## config.mk

```make
export PLATFORM = ihp-sg13g2
export DESIGN_NAME = fifo_sync_prog
export DESIGN_NICKNAME = d
export VERILOG_FILES = /design/src/rtl/fifo_pkg.sv /design/src/rtl/fifo_dp_ram.sv /design/src/rtl/fifo_sync_prog.sv
export SDC_FILE = /design/constraint.sdc
export NUM_CORES = 1
export LEC_CHECK = 0
export BUFFER_PORTS_ARGS = -buffer_cell sg13g2_buf_4
export CORE_MARGIN = 20
export CORE_UTILIZATION = 64
export DETAILED_ROUTE_END_ITERATION = 8
export GPL_ROUTABILITY_DRIVEN = 0
export PLACE_DENSITY_LB_ADDON = 0.3
export RECOVER_POWER = 25
export SETUP_SLACK_MARGIN = 0.05
export SLEW_MARGIN = 10
export SYNTH_ARGS = -nofsm -noshare
export SYNTH_HDL_FRONTEND = slang
export SYNTH_SLANG_ARGS = --single-unit
```

## constraint.sdc

```tcl
create_clock -name clk -period 3 [get_ports clk]
set_input_delay 0.15 -clock clk [delete_from_list [all_inputs] [get_ports clk]]
set_output_delay 0.15 -clock clk [all_outputs]
set_load 0.005 [all_outputs]
```

## src/rtl/fifo_pkg.sv

```systemverilog
// Shared definitions for the programmable synchronous FIFO: read-mode encodings,
// reset threshold defaults, and the threshold validation rule.
package fifo_pkg;

   localparam int FWFT_STD  = 0;
   localparam int FWFT_FALL = 1;

   localparam int AE_DEFAULT = 2;
   localparam int AF_MARGIN  = 2;

   function automatic int clog2(input int value);
      int r;
      r = 0;
      while ((1 << r) < value) r = r + 1;
      return r;
   endfunction

   // A threshold pair is usable only if both almost flags can ever assert
   // and the almost-empty band sits strictly below the almost-full band.
   function automatic logic thr_valid(input logic [31:0] ae,
                                      input logic [31:0] af,
                                      input logic [31:0] depth);
      return (ae >= 32'd1) && (ae < af) && (af <= depth - 32'd1);
   endfunction

endpackage

```

## src/rtl/fifo_dp_ram.sv

```systemverilog
// Dual-port register array: one synchronous write port, one asynchronous read port.
module fifo_dp_ram #(
   parameter int DEPTH  = 8,
   parameter int WIDTH  = 10,
   parameter int ADDR_W = 3
) (
   input  logic              clk,
   input  logic              we_i,
   input  logic [ADDR_W-1:0] waddr_i,
   input  logic [WIDTH-1:0]  wdata_i,
   input  logic [ADDR_W-1:0] raddr_i,
   output logic [WIDTH-1:0]  rdata_o
);

   logic [WIDTH-1:0] mem_q [DEPTH];

   always_ff @(posedge clk) begin
      if (we_i) mem_q[waddr_i] <= wdata_i;
   end

   assign rdata_o = mem_q[raddr_i];

endmodule

```

## src/rtl/fifo_sync_prog.sv

```systemverilog
// Single-clock FIFO with registered fill level and flags, programmable almost
// thresholds, standard or fall-through read, and overflow/underflow reporting.
module fifo_sync_prog
   import fifo_pkg::*;
#(
   parameter int FIFO_DEPTH     = 8,
   parameter int FIFO_WORD_SIZE = 10,
   parameter int FIFO_PTR_SIZE  = clog2(FIFO_DEPTH),
   parameter int FWFT           = FWFT_STD,
   parameter int AE_RESET       = AE_DEFAULT,
   parameter int AF_RESET       = FIFO_DEPTH - AF_MARGIN
) (
   input  logic                      clk,
   input  logic                      reset_L,
   input  logic [FIFO_WORD_SIZE-1:0] data_in,
   input  logic                      wr_en,
   input  logic                      rd_en,
   input  logic                      init,
   input  logic [FIFO_PTR_SIZE:0]    almost_empty_threshold_input,
   input  logic [FIFO_PTR_SIZE:0]    almost_full_threshold_input,
   input  logic                      err_clr,
   output logic [FIFO_WORD_SIZE-1:0] data_out,
   output logic                      rd_valid,
   output logic [FIFO_PTR_SIZE:0]    fill_level,
   output logic                      empty_flag,
   output logic                      full_flag,
   output logic                      almost_empty_flag,
   output logic                      almost_full_flag,
   output logic                      overflow_err,
   output logic                      underflow_err,
   output logic                      error_flag,
   output logic                      cfg_error
);

   localparam int LW = FIFO_PTR_SIZE + 1;
   localparam logic [LW-1:0] DEPTH_L = LW'(FIFO_DEPTH);

   logic [LW-1:0] wr_ptr_q, wr_ptr_d;
   logic [LW-1:0] rd_ptr_q, rd_ptr_d;
   logic [LW-1:0] level_q, level_d;
   logic [LW-1:0] ae_thr_q, ae_thr_d;
   logic [LW-1:0] af_thr_q, af_thr_d;
   logic          empty_q, empty_d;
   logic          full_q, full_d;
   logic          aempty_q, aempty_d;
   logic          afull_q, afull_d;
   logic          ovf_q, ovf_d;
   logic          udf_q, udf_d;
   logic          err_q, err_d;
   logic          cfg_err_q, cfg_err_d;

   logic          ptr_empty, ptr_full;
   logic          pop_ok, push_ok, thr_ok;
   logic [FIFO_WORD_SIZE-1:0] ram_rdata;

   // The extra pointer bit separates "same slot, empty" from "same slot, full".
   assign ptr_empty = (wr_ptr_q == rd_ptr_q);
   assign ptr_full  = (wr_ptr_q[FIFO_PTR_SIZE-1:0] == rd_ptr_q[FIFO_PTR_SIZE-1:0]) &&
                      (wr_ptr_q[FIFO_PTR_SIZE] != rd_ptr_q[FIFO_PTR_SIZE]);

   assign pop_ok  = rd_en & ~ptr_empty;
   assign push_ok = wr_en & (~ptr_full | pop_ok);

   assign thr_ok = thr_valid(32'(almost_empty_threshold_input),
                             32'(almost_full_threshold_input),
                             32'(FIFO_DEPTH));

   always_comb begin
      wr_ptr_d  = wr_ptr_q + LW'(push_ok);
      rd_ptr_d  = rd_ptr_q + LW'(pop_ok);
      level_d   = level_q + LW'(push_ok) - LW'(pop_ok);
      ae_thr_d  = ae_thr_q;
      af_thr_d  = af_thr_q;
      ovf_d     = wr_en & ~push_ok;
      udf_d     = rd_en & ~pop_ok;
      err_d     = (err_q & ~err_clr) | ovf_d | udf_d;
      cfg_err_d = (cfg_err_q & ~err_clr) | (init & ~thr_ok);

      if (init && thr_ok) begin
         ae_thr_d = almost_empty_threshold_input;
         af_thr_d = almost_full_threshold_input;
      end

      // Flags follow the next level but the currently active thresholds, so a
      // threshold load takes effect on the flags one cycle after it lands.
      empty_d  = (level_d == '0);
      full_d   = (level_d == DEPTH_L);
      aempty_d = (level_d != '0) && (level_d <= ae_thr_q);
      afull_d  = (level_d >= af_thr_q) && (level_d != DEPTH_L);
   end

   always_ff @(posedge clk or negedge reset_L) begin
      if (!reset_L) begin
         wr_ptr_q  <= '0;
         rd_ptr_q  <= '0;
         level_q   <= '0;
         ae_thr_q  <= LW'(AE_RESET);
         af_thr_q  <= LW'(AF_RESET);
         empty_q   <= 1'b1;
         full_q    <= 1'b0;
         aempty_q  <= 1'b0;
         afull_q   <= 1'b0;
         ovf_q     <= 1'b0;
         udf_q     <= 1'b0;
         err_q     <= 1'b0;
         cfg_err_q <= 1'b0;
      end else begin
         wr_ptr_q  <= wr_ptr_d;
         rd_ptr_q  <= rd_ptr_d;
         level_q   <= level_d;
         ae_thr_q  <= ae_thr_d;
         af_thr_q  <= af_thr_d;
         empty_q   <= empty_d;
         full_q    <= full_d;
         aempty_q  <= aempty_d;
         afull_q   <= afull_d;
         ovf_q     <= ovf_d;
         udf_q     <= udf_d;
         err_q     <= err_d;
         cfg_err_q <= cfg_err_d;
      end
   end

   fifo_dp_ram #(
      .DEPTH  (FIFO_DEPTH),
      .WIDTH  (FIFO_WORD_SIZE),
      .ADDR_W (FIFO_PTR_SIZE)
   ) u_ram (
      .clk     (clk),
      .we_i    (push_ok),
      .waddr_i (wr_ptr_q[FIFO_PTR_SIZE-1:0]),
      .wdata_i (data_in),
      .raddr_i (rd_ptr_q[FIFO_PTR_SIZE-1:0]),
      .rdata_o (ram_rdata)
   );

   if (FWFT == FWFT_FALL) begin : g_fwft
      // Head word is presented combinationally; forced to zero while empty so
      // the output is defined out of reset.
      assign rd_valid = ~empty_q;
      assign data_out = empty_q ? '0 : ram_rdata;
   end else begin : g_std
      logic [FIFO_WORD_SIZE-1:0] dout_q, dout_d;
      logic                      rdv_q, rdv_d;

      always_comb begin
         dout_d = dout_q;
         rdv_d  = pop_ok;
         if (pop_ok) dout_d = ram_rdata;
      end

      always_ff @(posedge clk or negedge reset_L) begin
         if (!reset_L) begin
            dout_q <= '0;
            rdv_q  <= 1'b0;
         end else begin
            dout_q <= dout_d;
            rdv_q  <= rdv_d;
         end
      end

      assign rd_valid = rdv_q;
      assign data_out = dout_q;
   end

   assign fill_level        = level_q;
   assign empty_flag        = empty_q;
   assign full_flag         = full_q;
   assign almost_empty_flag = aempty_q;
   assign almost_full_flag  = afull_q;
   assign overflow_err      = ovf_q;
   assign underflow_err     = udf_q;
   assign error_flag        = err_q;
   assign cfg_error         = cfg_err_q;

endmodule

```

== Yosys cells after proc, flatten, opt, wreduce, memory -nomap -nowiden ==
Memories as Yosys holds them, arrays and structs flattened. A register that Yosys moved wholly into a read port is not among the register bits.
Index checks and enable logic that the tools add are counted.

* Bits in registers: 29
* Output and inout port bits: 23
* Memory bits (writable): 80
* Latch bits: 0
* Memory bits (read-only): 0
* Memories: 1

* Multipliers: 0
* Divide/modulo/power cells: 0
* Add/subtract/negate cells: 4
* Mux-type cells: 2
* Eq/ne operators: 5
* Bitwise operators: 17
* Reduce and logical (&&, ||, !) cells: 9
* Shifts and indexed selects: 0
* Magnitude comparators: 5

{| class="wikitable"
|+ Memories
! name !! depth !! width !! read ports !! clocked after Yosys merged registers in !! wr ports !! line !! text
|-
| u_ram.mem_q || 8 || 10 || 1 || 1 || 1 || fifo_dp_ram.sv:15 || <nowiki>logic [WIDTH-1:0] mem_q [DEPTH];</nowiki>
|}

{| class="wikitable"
|+ Operator list
! cell !! count
|-
| 4-bit by 1-bit adder with 4-bit output || 3
|-
| 1-bit bitwise AND || 7
|-
| 1-bit logical AND || 6
|-
| 1-bit NOT || 6
|-
| 4-bit equality test || 1
|-
| 4-bit equality test (second input constant) || 1
|-
| 4-bit by 1-bit greater-or-equal comparator with 1-bit output (second input constant) || 1
|-
| 4-bit greater-or-equal comparator || 1
|-
| 4-bit by 3-bit less-or-equal comparator with 1-bit output (second input constant) || 1
|-
| 4-bit less-or-equal comparator || 1
|-
| 4-bit logical NOT || 1
|-
| 4-bit < comparator || 1
|-
| 4-bit inequality test (second input constant) || 1
|-
| 1-bit OR || 4
|-
| 4-bit nonzero test || 1
|-
| 4-bit by 1-bit subtractor with 4-bit output || 1
|-
| 3-bit equality test || 1
|-
| 1-bit 2-to-1 mux || 2
|-
| 1-bit logical NOT || 1
|-
| 1-bit inequality test || 1
|}

== Depth between registers and ports, before layout ==
Gate-level depths: netlist of run 1.

* Depth after elaboration: 9
* Depth in mapped cells: 12
* Mapped depth without buffers: 8

== By module ==
Synthesis of run 1 repeated with hierarchy kept, for this count alone.

* Cell total of the unflattened synthesis: 431
* Area, all modules: 10441.7 µm²

{| class="wikitable"
|+ Modules (own cells, without submodules)
! module !! times used !! area an instance (µm²) !! cells an instance
|-
| fifo_dp_ram || 1 || 6713.3 || 219
|-
| fifo_sync_prog || 1 || 3728.4 || 212
|}

== Worst setup path before layout of run 1 ==
OpenSTA, ideal clock, no wires.

* Path type: flip-flop to flip-flop
* Start point: register rd_ptr_q[1]
* End point: register aempty_q (netlist: almost_empty_flag)
* Data required time: 2.876 ns
* Arrival: 1.415 ns
* Library setup time: 0.124 ns
* Path slack: 1.462 ns
* Buffers on the path: 3
* Stages on the path, launching flop included: 12
* Clock period less this slack: 1.538 ns
* Path through: dfrbpq_1 buf_8 xnor2_1 and4_1 buf_8 a22oi_1 buf_4 o21ai_1 xnor2_1 mux2_1 o21ai_1 o21ai_1

* Cells in the longest elaborated chain, start to end: 9
* Elaborated cells between the ends (all ways): 13

{| class="wikitable"
|+ RTL lines
! item !! line !! text
|-
| from (decl) || fifo_sync_prog.sv:39 || <nowiki>logic [LW-1:0] rd_ptr_q, rd_ptr_d;</nowiki>
|-
| from (signal assigned) || fifo_sync_prog.sv:109 || <nowiki>rd_ptr_q <= rd_ptr_d;</nowiki>
|-
| 4-bit equality test or 3-bit equality test (tied branches) || fifo_sync_prog.sv:57, fifo_sync_prog.sv:58 ||
|-
| 1-bit NOT or 1-bit logical AND (tied branches) || fifo_sync_prog.sv:61, fifo_sync_prog.sv:58 ||
|-
| 1-bit bitwise AND or 1-bit NOT (tied branches) || fifo_sync_prog.sv:61, fifo_sync_prog.sv:62 ||
|-
| 1-bit OR || fifo_sync_prog.sv:62 || <nowiki>assign push_ok = wr_en & (~ptr_full | pop_ok);</nowiki>
|-
| 1-bit bitwise AND || fifo_sync_prog.sv:62 ||
|-
| 4-bit by 1-bit adder with 4-bit output || fifo_sync_prog.sv:71 || <nowiki>level_d = level_q + LW'(push_ok) - LW'(pop_ok);</nowiki>
|-
| 4-bit by 1-bit subtractor with 4-bit output (*) || fifo_sync_prog.sv:71 ||
|-
| 4-bit less-or-equal comparator or 4-bit nonzero test (tied branches) || fifo_sync_prog.sv:88 || <nowiki>aempty_d = (level_d != '0) && (level_d <= ae_thr_q);</nowiki>
|-
| 1-bit logical AND (*) || fifo_sync_prog.sv:88 ||
|-
| via aempty_d || fifo_sync_prog.sv:45 || <nowiki>logic aempty_q, aempty_d;</nowiki>
|-
| to (signal assigned) || fifo_sync_prog.sv:115 || <nowiki>aempty_q <= aempty_d;</nowiki>
|-
| to (decl) || fifo_sync_prog.sv:45 ||
|}

The timed path passes the listed nets; every way through them passes the cells marked *.
A chain may end at the register's enable or synchronous reset.

== Worst setup path in the final report of run 1 ==
* Start point: register rd_ptr_q[0]
* End point: memory u_ram.mem_q[7][6]

* Cells in the longest elaborated chain, start to end: 7
* Elaborated cells between the ends (all ways): 10

{| class="wikitable"
|+ RTL lines
! item !! line !! text
|-
| 4-bit equality test or 3-bit equality test (tied branches) || fifo_sync_prog.sv:57, fifo_sync_prog.sv:58 ||
|-
| 1-bit NOT or 1-bit logical AND (tied branches) || fifo_sync_prog.sv:61, fifo_sync_prog.sv:58 ||
|-
| 1-bit bitwise AND or 1-bit NOT (tied branches) || fifo_sync_prog.sv:61, fifo_sync_prog.sv:62 ||
|-
| 1-bit OR (*) || fifo_sync_prog.sv:62 ||
|-
| 1-bit bitwise AND (*) || fifo_sync_prog.sv:62 ||
|-
| 1-bit 2-to-1 mux (*) || fifo_dp_ram.sv:18 || <nowiki>if (we_i) mem_q[waddr_i] <= wdata_i;</nowiki>
|-
| 1-bit 2-to-1 mux (implied by the code) (*) || fifo_dp_ram.sv:18 ||
|-
| to (decl) || fifo_dp_ram.sv:15 ||
|}

Every way passes the cells marked *; elsewhere a longest branch is shown, timed or not.

==> results of run 1 <==
final timing paths:
path                                                      start                 to  cells past startpoint
worst max-delay path                                rd_ptr_q[0]  u_ram.mem_q[7][6]                      8
worst min-delay path            almost_empty_threshold_input[3]          cfg_error                      4
worst max register to register                      rd_ptr_q[0]  u_ram.mem_q[7][6]                      8
worst min register to register                      data_out[6]        data_out[6]                      2
max in group asynchronous                               reset_L        data_out[9]                      4
min in group asynchronous                               reset_L        af_thr_q[1]                      2
final cells by class:
class	count	area, um2
Multi-Input combinational cell	265	3840
Timing Repair Buffer	98	1210
Clock buffer	49	856
Clock inverter	9	49.0
Sequential cell	119	5830
Fill cell	513	2780
Tie cell	80	581
Inverter	11	59.9
flip-flops by register name, summed over array words and instances, names as in the netlist:
register,flops
rd_ptr_q,4
fill_level,4
full_flag,1
almost_full_flag,1
u_ram.mem_q,80
error_flag,1
af_thr_q,4
almost_empty_flag,1
data_out,10
ae_thr_q,4
cfg_error,1
empty_flag,1
underflow_err,1
wr_ptr_q,4
rd_valid,1
overflow_err,1
cells by family after synthesis:
| family | share of synthesized area, % |
|---|---|
| flip-flops | 57.3 |
| multiplexers | 22.7 |
| AND/OR/NAND/NOR | 8.42 |
| buffers and inverters | 4.77 |
| AO/OA/AOI/OAI | 4.44 |
| XOR/XNOR | 2.28 |
| other | 0.0714 |
power breakdown:
part           switching (mW)  internal, mW
combinational           0.734          1.08
clock                   0.471         0.799
sequential              0.342          3.17
total                    1.55          5.04
worst min-delay path: stages:
cell,delay [ns]
buf_4,0.06
nor4_1,0.04
nor2b_1,0.10
o21ai_1,0.09
synth_stat cells, drive strengths merged:
| cell | n | area share (%) |
|---|---|---|
| o21ai | 26 | 2.3 |
| or4 | 2 | 0.29 |
| a22oi | 3 | 0.32 |
| and3 | 3 | 0.37 |
| buf | 40 | 4.2 |
| a221oi | 2 | 0.29 |
| nor3 | 3 | 0.27 |
| a21oi | 17 | 1.5 |
| tiehi | 1 | 0.071 |
| nand2b | 8 | 0.71 |
| nor2 | 13 | 0.96 |
| nand2 | 20 | 1.4 |
| dfrbpq | 119 | 57 |
| nand3 | 11 | 0.98 |
| nand4 | 4 | 0.43 |
| or2 | 2 | 0.18 |
| xor2 | 1 | 0.14 |
| inv | 11 | 0.59 |
| xnor2 | 15 | 2.1 |
| mux2 | 85 | 15 |
| nor2b | 18 | 1.6 |
| and4 | 1 | 0.14 |
| nor4 | 4 | 0.43 |
| mux4 | 20 | 7.5 |
| and2 | 7 | 0.62 |
through the flow:
stage          std cells  hold WS [ns]  util, %  power, mW  setup WS (ns)
3_3_place_gp         553         0.275     73.7       5.20           1.19
5_1_grt              631        0.0566     81.7       6.87          0.911
3_5_place_dp         553         0.285     73.7       5.28           1.11
6_report             631        0.0768     81.7       6.59           1.05
4_1_cts              631        0.0578     81.8       6.58           1.08
2_1_floorplan        515         0.222        -       4.83           1.46
placed cells by master, fill, tap and decap left out, types with 17 or more instances in the layout:
master	instances
dfrbpq_1	119
nand2_1	20
buf_4	72
mux2_1	85
inv_1	20
buf_1	34
tiehi	80
o21ai_1	26
a21oi_1	17
dlygate4sd3_1	20
nor2b_1	18
mux4_1	20
routing by layer:
layer   global-route usage (%)  part of all wire [%]
Metal2                    23.8                    55
Metal4                   0.130                   2.7
Metal3                    13.9                    42
Metal5                       0                     0
==> results.json, run 1 <==
{
  "status": "finished with violations",
  "violations": "max-fanout violations",
  "period_minus_slack_ns": 1.95,
  "dp_hpwl_mm": 12.8,
  "globalRoute.totalOverflow": 0,
  "yosysUniqueCellTypes": 29,
  "max-slew-margin-rel_pct": 82.6,
  "fin_area_um2": 12400,
  "design.core.area_um2": 15200,
  "htreeDepth": 5,
  "ys.warnings.count": 1,
  "p_per_area_nw_per_um2": 530,
  "cts-root-buf": "buf_4",
  "metal3_length_mm": 7.76,
  "slew_violations": 0,
  "worst_pin_slew_ns": 0.436,
  "ant_nets": 0,
  "nWellTaps": 0,
  "path_class": "flip-flop to flip-flop",
  "drv_fanout": 1,
  "hold_class": "input pin to flip-flop",
  "hold_viol": 0,
  "cts_sinks": 119,
  "boundaryPins": 47,
  "cap_viol_max_count": 0,
  "viasPerCell": 6.16,
  "routed-wl-metal4_um": 498,
  "end_kind": "flip-flop",
  "grt_start_max_net_pins": 17,
  "fmaxAchievable_ghz": 0.514,
  "wirelength_mm": 18.5,
  "ctsHoldBuffers": 20,
  "drive_above_1_share_pct": 14.1,
  "drc": 0,
  "routedWlPerCell_um": 29.3,
  "yosysSeqAreaShare_pct": 57.3,
  "synth_area_um2": 10200,
  "postCtsSetupBuffers": 0,
  "p_leak_nw": 280,
  "first_iter_violations": 252,
  "finalCritPeriodShare_pct": 64.9,
  "critPathSlowestCell": "dfrbpq_1",
  "die_area_um2": 27600,
  "cts_buffer_depth": 3,
  "numCtsBuffers": 49,
  "critPathTopFamily": "simple AND/OR/NAND/NOR gates",
  "cp_num_buf_inv": 1,
  "ir_worst_vdd_mv": 6.31,
  "portBuffers": 46,
  "max_stage_delay_ns": 0.32,
  "netlist_instances": 436,
  "dpl-instance-area_um2": 11200,
  "die_x_um": 166,
  "grt_pass1_wl_mm": 29.0,
  "row_count": 32,
  "critPathMostFrequentCell": "nand3_1",
  "post_cts_resize_count": 0,
  "required_ns": 3.30,
  "layout.nets": 648,
  "cp_max_fo": 8,
  "grt_pass1_vias": 4080,
  "regToRegSetupSlack_ns": 1.05,
  "antenna_cells": 0,
  "area_growth_pct": 22.3,
  "chipHeight_um": 166,
  "clk_pin_slew_ns": 0.04,
  "antenna_found_initial": 0,
  "arrival_ns": 2.25,
  "fin_skew_ns": 0.00879,
  "synth.avg_cell_area_um2": 23.3,
  "grt_usage_pct": 9.15,
  "fin_setup_tns_ns": 0,
  "clk_latency_ns": 0.43,
  "first_pass_iters": 4,
  "critical_path.cell_chain": "xnor2_1 -> nand3_1 -> nor3_1 -> nand2b_1 -> nor2_2 -> nand3_1 -> buf_1 -> mux2_1",
  "finalSetupViolCount": 0,
  "ys_ff_latch": 119,
  "grt_setup_unrepaired": "false",
  "wl_metal2_mm": 10.2,
  "start_util_pct": 66.8,
  "start_kind": "flip-flop",
  "vias": 3887,
  "cts_tree": "built"
}
(Power assumes the default switching activity.)
==> inputs of run 2 (changes only) <==
--- a/config.mk
+++ b/config.mk
@@ -5,9 +5,10 @@
 export SDC_FILE = /design/constraint.sdc
 export NUM_CORES = 1
 export LEC_CHECK = 0
+export ABC_AREA = 1
 export BUFFER_PORTS_ARGS = -buffer_cell sg13g2_buf_4
 export CORE_MARGIN = 20
-export CORE_UTILIZATION = 64
+export CORE_UTILIZATION = 53
 export DETAILED_ROUTE_END_ITERATION = 8
 export GPL_ROUTABILITY_DRIVEN = 0
 export PLACE_DENSITY_LB_ADDON = 0.3
==> constraint.sdc (replaced) <==
create_clock -name clk -period 1.6 [get_ports clk]
set_input_delay 0.08 -clock clk [delete_from_list [all_inputs] [get_ports clk]]
set_output_delay 0.08 -clock clk [all_outputs]
set_load 0.005 [all_outputs]
==> run 2 against run 1 <==
Critical endpoint is now almost_empty_flag. Sequential share of layout area is 3.8 points lower. Fmax grew 22%. The run ends with max-fanout violations, negative setup slack unresolved. Clock-buffer cell count is the same. Via count grew 28%. Routed wire length rose by 7.6%. Worst setup slack lost 1.1 ns. Flip-flop and latch count is the same. Critical path type unchanged. Non-clock buffer count is 26 higher.
==> results.json, run 2 <==
{
  "status": "finished with violations",
  "violations": "max-fanout violations, negative setup slack",
  "final-seq-area_um2": 5840,
  "yosysUniqueCellTypes": 23,
  "use_metal2_pct": 21.8,
  "mostFrequentLayoutCells": "115 x nand2_1, 115 x dfrbpq_1, 108 x o21ai_1",
  "synth_commonest_cells": "126 x nand2_1, 119 x dfrbpq_1, 108 x o21ai_1, 67 x inv_1, 53 x a21oi_1",
  "synthFlopType": "dfrbpq_1",
  "slew_violations": 0,
  "period_minus_slack_ns": 1.60,
  "vias": 4988,
  "routedWlPerCell_um": 22.6,
  "cp_max_fo": 4,
  "metal4_usage_pct": 0.113,
  "yosysMostFrequentCell": "nand2_1",
  "die_x_um": 180,
  "yosys-top-cells-area": "dfrbpq_1 56%, o21ai_1 9.5%, nand2_1 8.8%",
  "grt_use_metal3_pct": 13.3,
  "place_inst": 797,
  "final_cells": 881,
  "ant_nets": 0,
  "numCtsBuffers": 49,
  "globalRoute.totalOverflow": 0,
  "multiInputGateArea_um2": 3850,
  "dp_hpwl_mm": 14.1,
  "drv_fanout": 1,
  "p_per_area_nw_per_um2": 1030,
  "layout.nets": 898,
  "cts-root-buf": "buf_8",
  "finalCritPeriodShare_pct": 100,
  "fillCellCount": 827,
  "grt_setup_unrepaired": "true",
  "wirelength_mm": 19.9,
  "synth_top_area_share_pct": 56.3,
  "synth.avg_cell_area_um2": 15.7,
  "design.core.area_um2": 18900,
  "grt_pass1_vias": 5034,
  "drc": 0,
  "nWellTaps": 0,
  "regMostFlops": "u_ram.mem_q",
  "netlist_instances": 659,
  "arrival_ns": 1.84,
  "ys_ff_latch": 119,
  "boundaryPins": 47,
  "synth_area_um2": 10400,
  "portBuffers": 46,
  "cts_tree": "built",
  "finalSetupViolCount": 1,
  "path_class": "flip-flop to flip-flop",
  "clk_pin_slew_ns": 0.02,
  "htreeDepth": 5,
  "postLayoutCoreUtil_pct": 71.6,
  "cts_sinks": 119,
  "first_pass_iters": 6,
  "grt_start_max_net_pins": 17,
  "row_count": 36,
  "fin_ws_ns": -0.0000774,
  "grt_pass1_wl_mm": 31.4,
  "grt_usage_pct": 8.56,
  "viasPerCell": 5.66,
  "fmaxAchievable_ghz": 0.625,
  "start_kind": "flip-flop",
  "clk_latency_ns": 0.37,
  "cts_buffer_depth": 3,
  "antenna_found_initial": 0,
  "hold_class": "input pin to flip-flop",
  "drive_above_1_share_pct": 13.3,
  "chipHeight_um": 180,
  "start_util_pct": 54.7,
  "worst_pin_slew_ns": 0.283,
  "busiest_layer": "Metal2",
  "yosysSeqAreaShare_pct": 56.3,
  "ir_worst_vdd_mv": 12.3,
  "area_growth_pct": 30.9,
  "p_leak_nw": 446,
  "cap_viol_max_count": 0,
  "largest_reg_flops": 80,
  "max-slew-margin-rel_pct": 88.7,
  "required_ns": 1.84,
  "die_area_um2": 32300,
  "first_iter_violations": 218,
  "hold_viol": 0,
  "end_kind": "flip-flop",
  "antenna_cells": 0,
  "ys.warnings.count": 1,
  "synth_area_leader_cell": "dfrbpq_1",
  "fin_skew_ns": 0.00643
}
==> run 2: cell types whose count changed in the layout (fill, tap and decap cells not counted), sizes merged, moves of 7 or more <==
cell,before,now
dlygate4sd3,20,12
and2,7,0
nand2,20,134
nand2b,8,42
inv,20,76
nor2b,18,9
dlygate4sd2,5,19
nor3,3,11
mux4,20,0
a21oi,17,53
o21ai,26,108
mux2,85,1
nand3,11,37
buf,122,142
==> run 2: layout make-up <==
type | count | area share, %
clock buffers | 49 | 11.1
clock inverters | 9 | 0.361
inverters | 67 | 2.69
multi-input cells | 433 | 28.4
flip-flops and latches | 119 | 43.1
tie cells | 80 | 4.28
repair buffers | 124 | 10.1
==> run 2: what timing repair did <==
action                                 CTS  global route
pin swaps                                0             9
gates cloned                             0             0
gates resized for setup                  2            20
setup endpoints to repair                2            51
hold buffers                            12             0
setup buffers                            3            11
endpoints found under the hold margin   15             0
==> run 2: metrics by stage <==
| step | area [um2] | hold WS (ns) | power, mW | setup slack [ns] | TNS, ns |
|---|---|---|---|---|---|
| after floorplan | 10900 | 0.152 | 8.60 | 0.267 | 0 |
| after global placement | 11600 | 0.233 | 9.51 | 0.137 | 0 |
| after detailed placement | 11600 | 0.236 | 9.66 | -0.0256 | -0.0494 |
| after CTS | 13400 | 0.0335 | 13.9 | 0.0519 | 0 |
| after global routing | 13600 | 0.0462 | 14.7 | -0.146 | -0.615 |
| final | 13600 | 0.0467 | 14.0 | -0.0000774 | -0.0000774 |
==> run 2: report_power, final <==
part | internal [mW] | switching [mW] | total [mW]
sequential | 5.81 | 0.444 | 6.26
clock | 2.97 | 1.16 | 4.13
combinational | 1.53 | 2.10 | 3.63
==> run 2: logic make-up after synthesis <==
group,share of synthesized area (%)
xor gates and xnor gates,2.38
muxes,0.175
buffers and inverters,6.90
and+or+nand+nor,20.0
DFF,56.3
AOI/OAI and AO/OA,14.2
other,0.0701
==> run 2: path summary, 6_finish.rpt <==
check	cells past startpoint	end	slack, ns	from
max	14	almost_empty_flag	-0.00008	rd_ptr_q[0]
min	3	u_ram.mem_q[2][0]	0.05	data_in[0]
max reg2reg	14	almost_empty_flag	-0.00008	rd_ptr_q[0]
min reg2reg	2	data_out[6]	0.28	data_out[6]
max in group asynchronous	4	af_thr_q[2]	0.76	reset_L
min in group asynchronous	2	data_out[2]	0.35	reset_L
==> run 2: layer usage <==
layer / vias up / wire, um
Metal5: - / 0
Metal4: 0 / 897
Metal3: 128 / 8500
Metal2: 2267 / 10500
Metal1: 2593 / -
==> run 2: critical path: stages, from the launching register on <==
cell and delay (ns):
dfrbpq_1 0.22, xnor2_1 0.14, buf_1 0.12, nand3_1 0.17, nand2_2 0.11, nand2_2 0.09, nand2_2 0.06, nor2b_2 0.05
nand3_1 0.07, buf_2 0.10, nand3_1 0.09, nand2_2 0.07, nand2_1 0.06, nand2_1 0.05, nor2b_1 0.09
==> inputs of run 3 (changes only) <==
--- a/config.mk
+++ b/config.mk
@@ -8,7 +8,7 @@
 export ABC_AREA = 1
 export BUFFER_PORTS_ARGS = -buffer_cell sg13g2_buf_4
 export CORE_MARGIN = 20
-export CORE_UTILIZATION = 53
+export CORE_UTILIZATION = 59
 export DETAILED_ROUTE_END_ITERATION = 8
 export GPL_ROUTABILITY_DRIVEN = 0
 export PLACE_DENSITY_LB_ADDON = 0.3
==> constraint.sdc (replaced) <==
create_clock -name clk -period 1.8 [get_ports clk]
set_input_delay 0.09 -clock clk [delete_from_list [all_inputs] [get_ports clk]]
set_output_delay 0.09 -clock clk [all_outputs]
set_load 0.005 [all_outputs]
==> run 3 against run 2 <==
The flow finishes with violations (max-fanout violations). Fmax decreased by 0.32%. Non-clock buffer count decreased by 6. Global-route usage increased by 0.85 points. Sequential power decreased by 11%. Worst setup slack improved by 0.19 ns. Register-to-register slack improved by 0.19 ns. Final area decreased by 5.4%. Sequential share of layout area increased by 2.4 points. Clock power decreased by 48%. Critical path depth increased by 1. Clock-buffer cell count unchanged. Flip-flop and latch count unchanged.
==> results.json, run 3 (same netlist as run 2, synthesis figures left out) <==
{
  "die_area_um2": 29700,
  "layout_commonest_cell": "nand2_1",
  "hold_class": "input pin to flip-flop",
  "first_iter_violations": 231,
  "cap_viol_max_count": 0,
  "portBuffers": 46,
  "worst_r2r_startpoint": "wr_ptr_q[1]",
  "cp_num_buf_inv": 2,
  "mostFrequentLayoutCells": "126 x nand2_1, 118 x dfrbpq_1, 108 x o21ai_1",
  "wirelength_mm": 20.0,
  "cts_tree": "built",
  "comb_power_share_pct": 28.6,
  "fmaxAchievable_ghz": 0.623,
  "sw_frac_of_total_pct": 28.0,
  "cts_sinks": 119,
  "start_util_pct": 61.0,
  "p_switching_mw": 3.02,
  "finalSetupViolCount": 0,
  "first_pass_iters": 4,
  "period_minus_slack_ns": 1.61,
  "min_to": "u_ram.mem_q[1][5]",
  "die_x_um": 172,
  "area_growth_pct": 23.9,
  "max-slew-margin-rel_pct": 87.8,
  "r2r_end": "almost_empty_flag",
  "hold_viol": 0,
  "required_ns": 2.11,
  "chipHeight_um": 172,
  "nWellTaps": 0,
  "ant_nets": 0,
  "layout.nets": 892,
  "p_leak_nw": 348,
  "busiest_layer": "Metal2",
  "globalRoute.totalOverflow": 0,
  "slew_violations": 0,
  "design.core.area_um2": 17000,
  "grt_usage_pct": 9.41,
  "cts_buffer_depth": 3,
  "vias": 5083,
  "max_stage_delay_ns": 0.24,
  "multiInputGateArea_um2": 3800,
  "use_metal2_pct": 24.8,
  "grt_use_metal3_pct": 14.0,
  "boundaryPins": 47,
  "critPathSlowestCell": "dfrbpq_1",
  "path_class": "flip-flop to flip-flop",
  "routedWlPerCell_um": 22.8,
  "p_per_area_nw_per_um2": 842,
  "drv_fanout": 1,
  "grt_pass1_wl_mm": 31.9,
  "clk_pin_slew_ns": 0.03,
  "regMostFlops": "u_ram.mem_q",
  "dp_worst_setup_slack_ns": 0.249,
  "fin_setup_tns_ns": 0,
  "holdWs_ns": 0.00655,
  "pwr-share-seq_pct": 51.7,
  "clk_latency_ns": 0.43,
  "grt_start_max_net_pins": 17,
  "finalCritPeriodShare_pct": 89.2,
  "holdCritStartpoint": "data_in[5]",
  "row_count": 34,
  "violations": "max-fanout violations",
  "antenna_cells": 0,
  "grt_setup_unrepaired": "true",
  "status": "finished with violations",
  "critical_path.cell_chain": "xor2_1 -> nor2_1 -> nand3_1 -> buf_1 -> nand3_1 -> nand2_1 -> nor2b_2 -> nand3_1 -> buf_1 -> nand3_1 -> nand2_2 -> nand2_1 -> nand2_1 -> nor2b_1 -> nor2b_1",
  "internal_power_mw": 7.78,
  "start_kind": "flip-flop",
  "numCtsBuffers": 49,
  "fin_ws_ns": 0.195,
  "ir_worst_vdd_mv": 14.4,
  "hold_depth": 3,
  "critPathMostFrequentCell": "nand3_1",
  "largest_reg_flops": 80,
  "viasPerCell": 5.81,
  "end_kind": "flip-flop",
  "dp_hpwl_mm": 14.3,
  "cp_max_fo": 6,
  "fillCellCount": 721,
  "final-seq-area_um2": 5830,
  "pwr-share-clk_pct": 19.7,
  "drc": 0,
  "regToRegSetupSlack_ns": 0.19,
  "drive_above_1_share_pct": 11.8,
  "total_power_mw": 10.8,
  "worst_pin_slew_ns": 0.305,
  "fin_skew_ns": 0.0111,
  "cts-root-buf": "buf_4",
  "critPathTopFamily": "simple AND/OR/NAND/NOR gates",
  "worst-r2r-cell-count": 15,
  "htreeDepth": 5,
  "antenna_found_initial": 0,
  "metal4_usage_pct": 0.124,
  "grt_pass1_vias": 5000,
  "arrival_ns": 1.92
}
## run 3: worst register-to-register path, delay by kind of cell, from the launching register on
family	cells	stage delay, ns
buffers and inverters	2	0.22
flip-flops	1	0.24
AND/OR/NAND/NOR	12	0.91
XOR/XNOR	1	0.13
## run 3: cell type report
cell class	count	share of cell area, %
Timing Repair Buffer	118	10.5
Inverter	67	2.84
Sequential cell	119	45.5
Tie cell	80	4.53
Multi-Input combinational cell	433	29.6
Clock buffer	49	6.68
Clock inverter	9	0.382
## run 3: worst max path at each step
stage	from	endpoint	cells after the start
global route	rd_ptr_q[3]	u_ram.mem_q[3][4]	9
floorplan	rd_ptr_q[1]	almost_full_flag	15
finish	wr_ptr_q[1]	almost_empty_flag	15
CTS	rd_ptr_q[1]	u_ram.mem_q[6][4]	8
detailed placement	rd_ptr_q[1]	u_ram.mem_q[6][4]	8
global placement	rd_ptr_q[3]	u_ram.mem_q[7][4]	9
## run 3: stage by stage
| step | instances | cell area, um2 | util, % |
|---|---|---|---|
| 3_5_place_dp | 796 | 11600 | 68.5 |
| 3_3_place_gp | 796 | 11600 | 68.5 |
| 2_1_floorplan | 738 | 10900 | - |
| 5_1_grt | 875 | 12800 | 75.6 |
| 6_report | 875 | 12800 | 75.6 |
| 4_1_cts | 870 | 12800 | 75.4 |
## run 3: repair_timing
item / 4_1_cts / 5_1_grt
endpoints found under the hold margin: 33 / 3
resized for setup: 0 / 1
setup buffers: 0 / 4
hold buffers: 16 / 1
setup endpoints to repair: 0 / 3
## run 3: routing by layer
| layer | vias up | wire length (um) |
|---|---|---|
| Metal5 | - | 0 |
| Metal3 | 164 | 8260 |
| Metal4 | 0 | 879 |
| Metal2 | 2343 | 10800 |
| Metal1 | 2576 | - |
## run 3: power groups by stage
stage	combinational [mW]	sequential, mW	clock (mW)
after floorplan	2.18	5.46	0
after global placement	2.86	5.57	0
after detailed placement	2.98	5.61	0
after CTS	3.05	5.58	2.14
after global routing	3.47	5.67	2.28
final	3.09	5.58	2.13
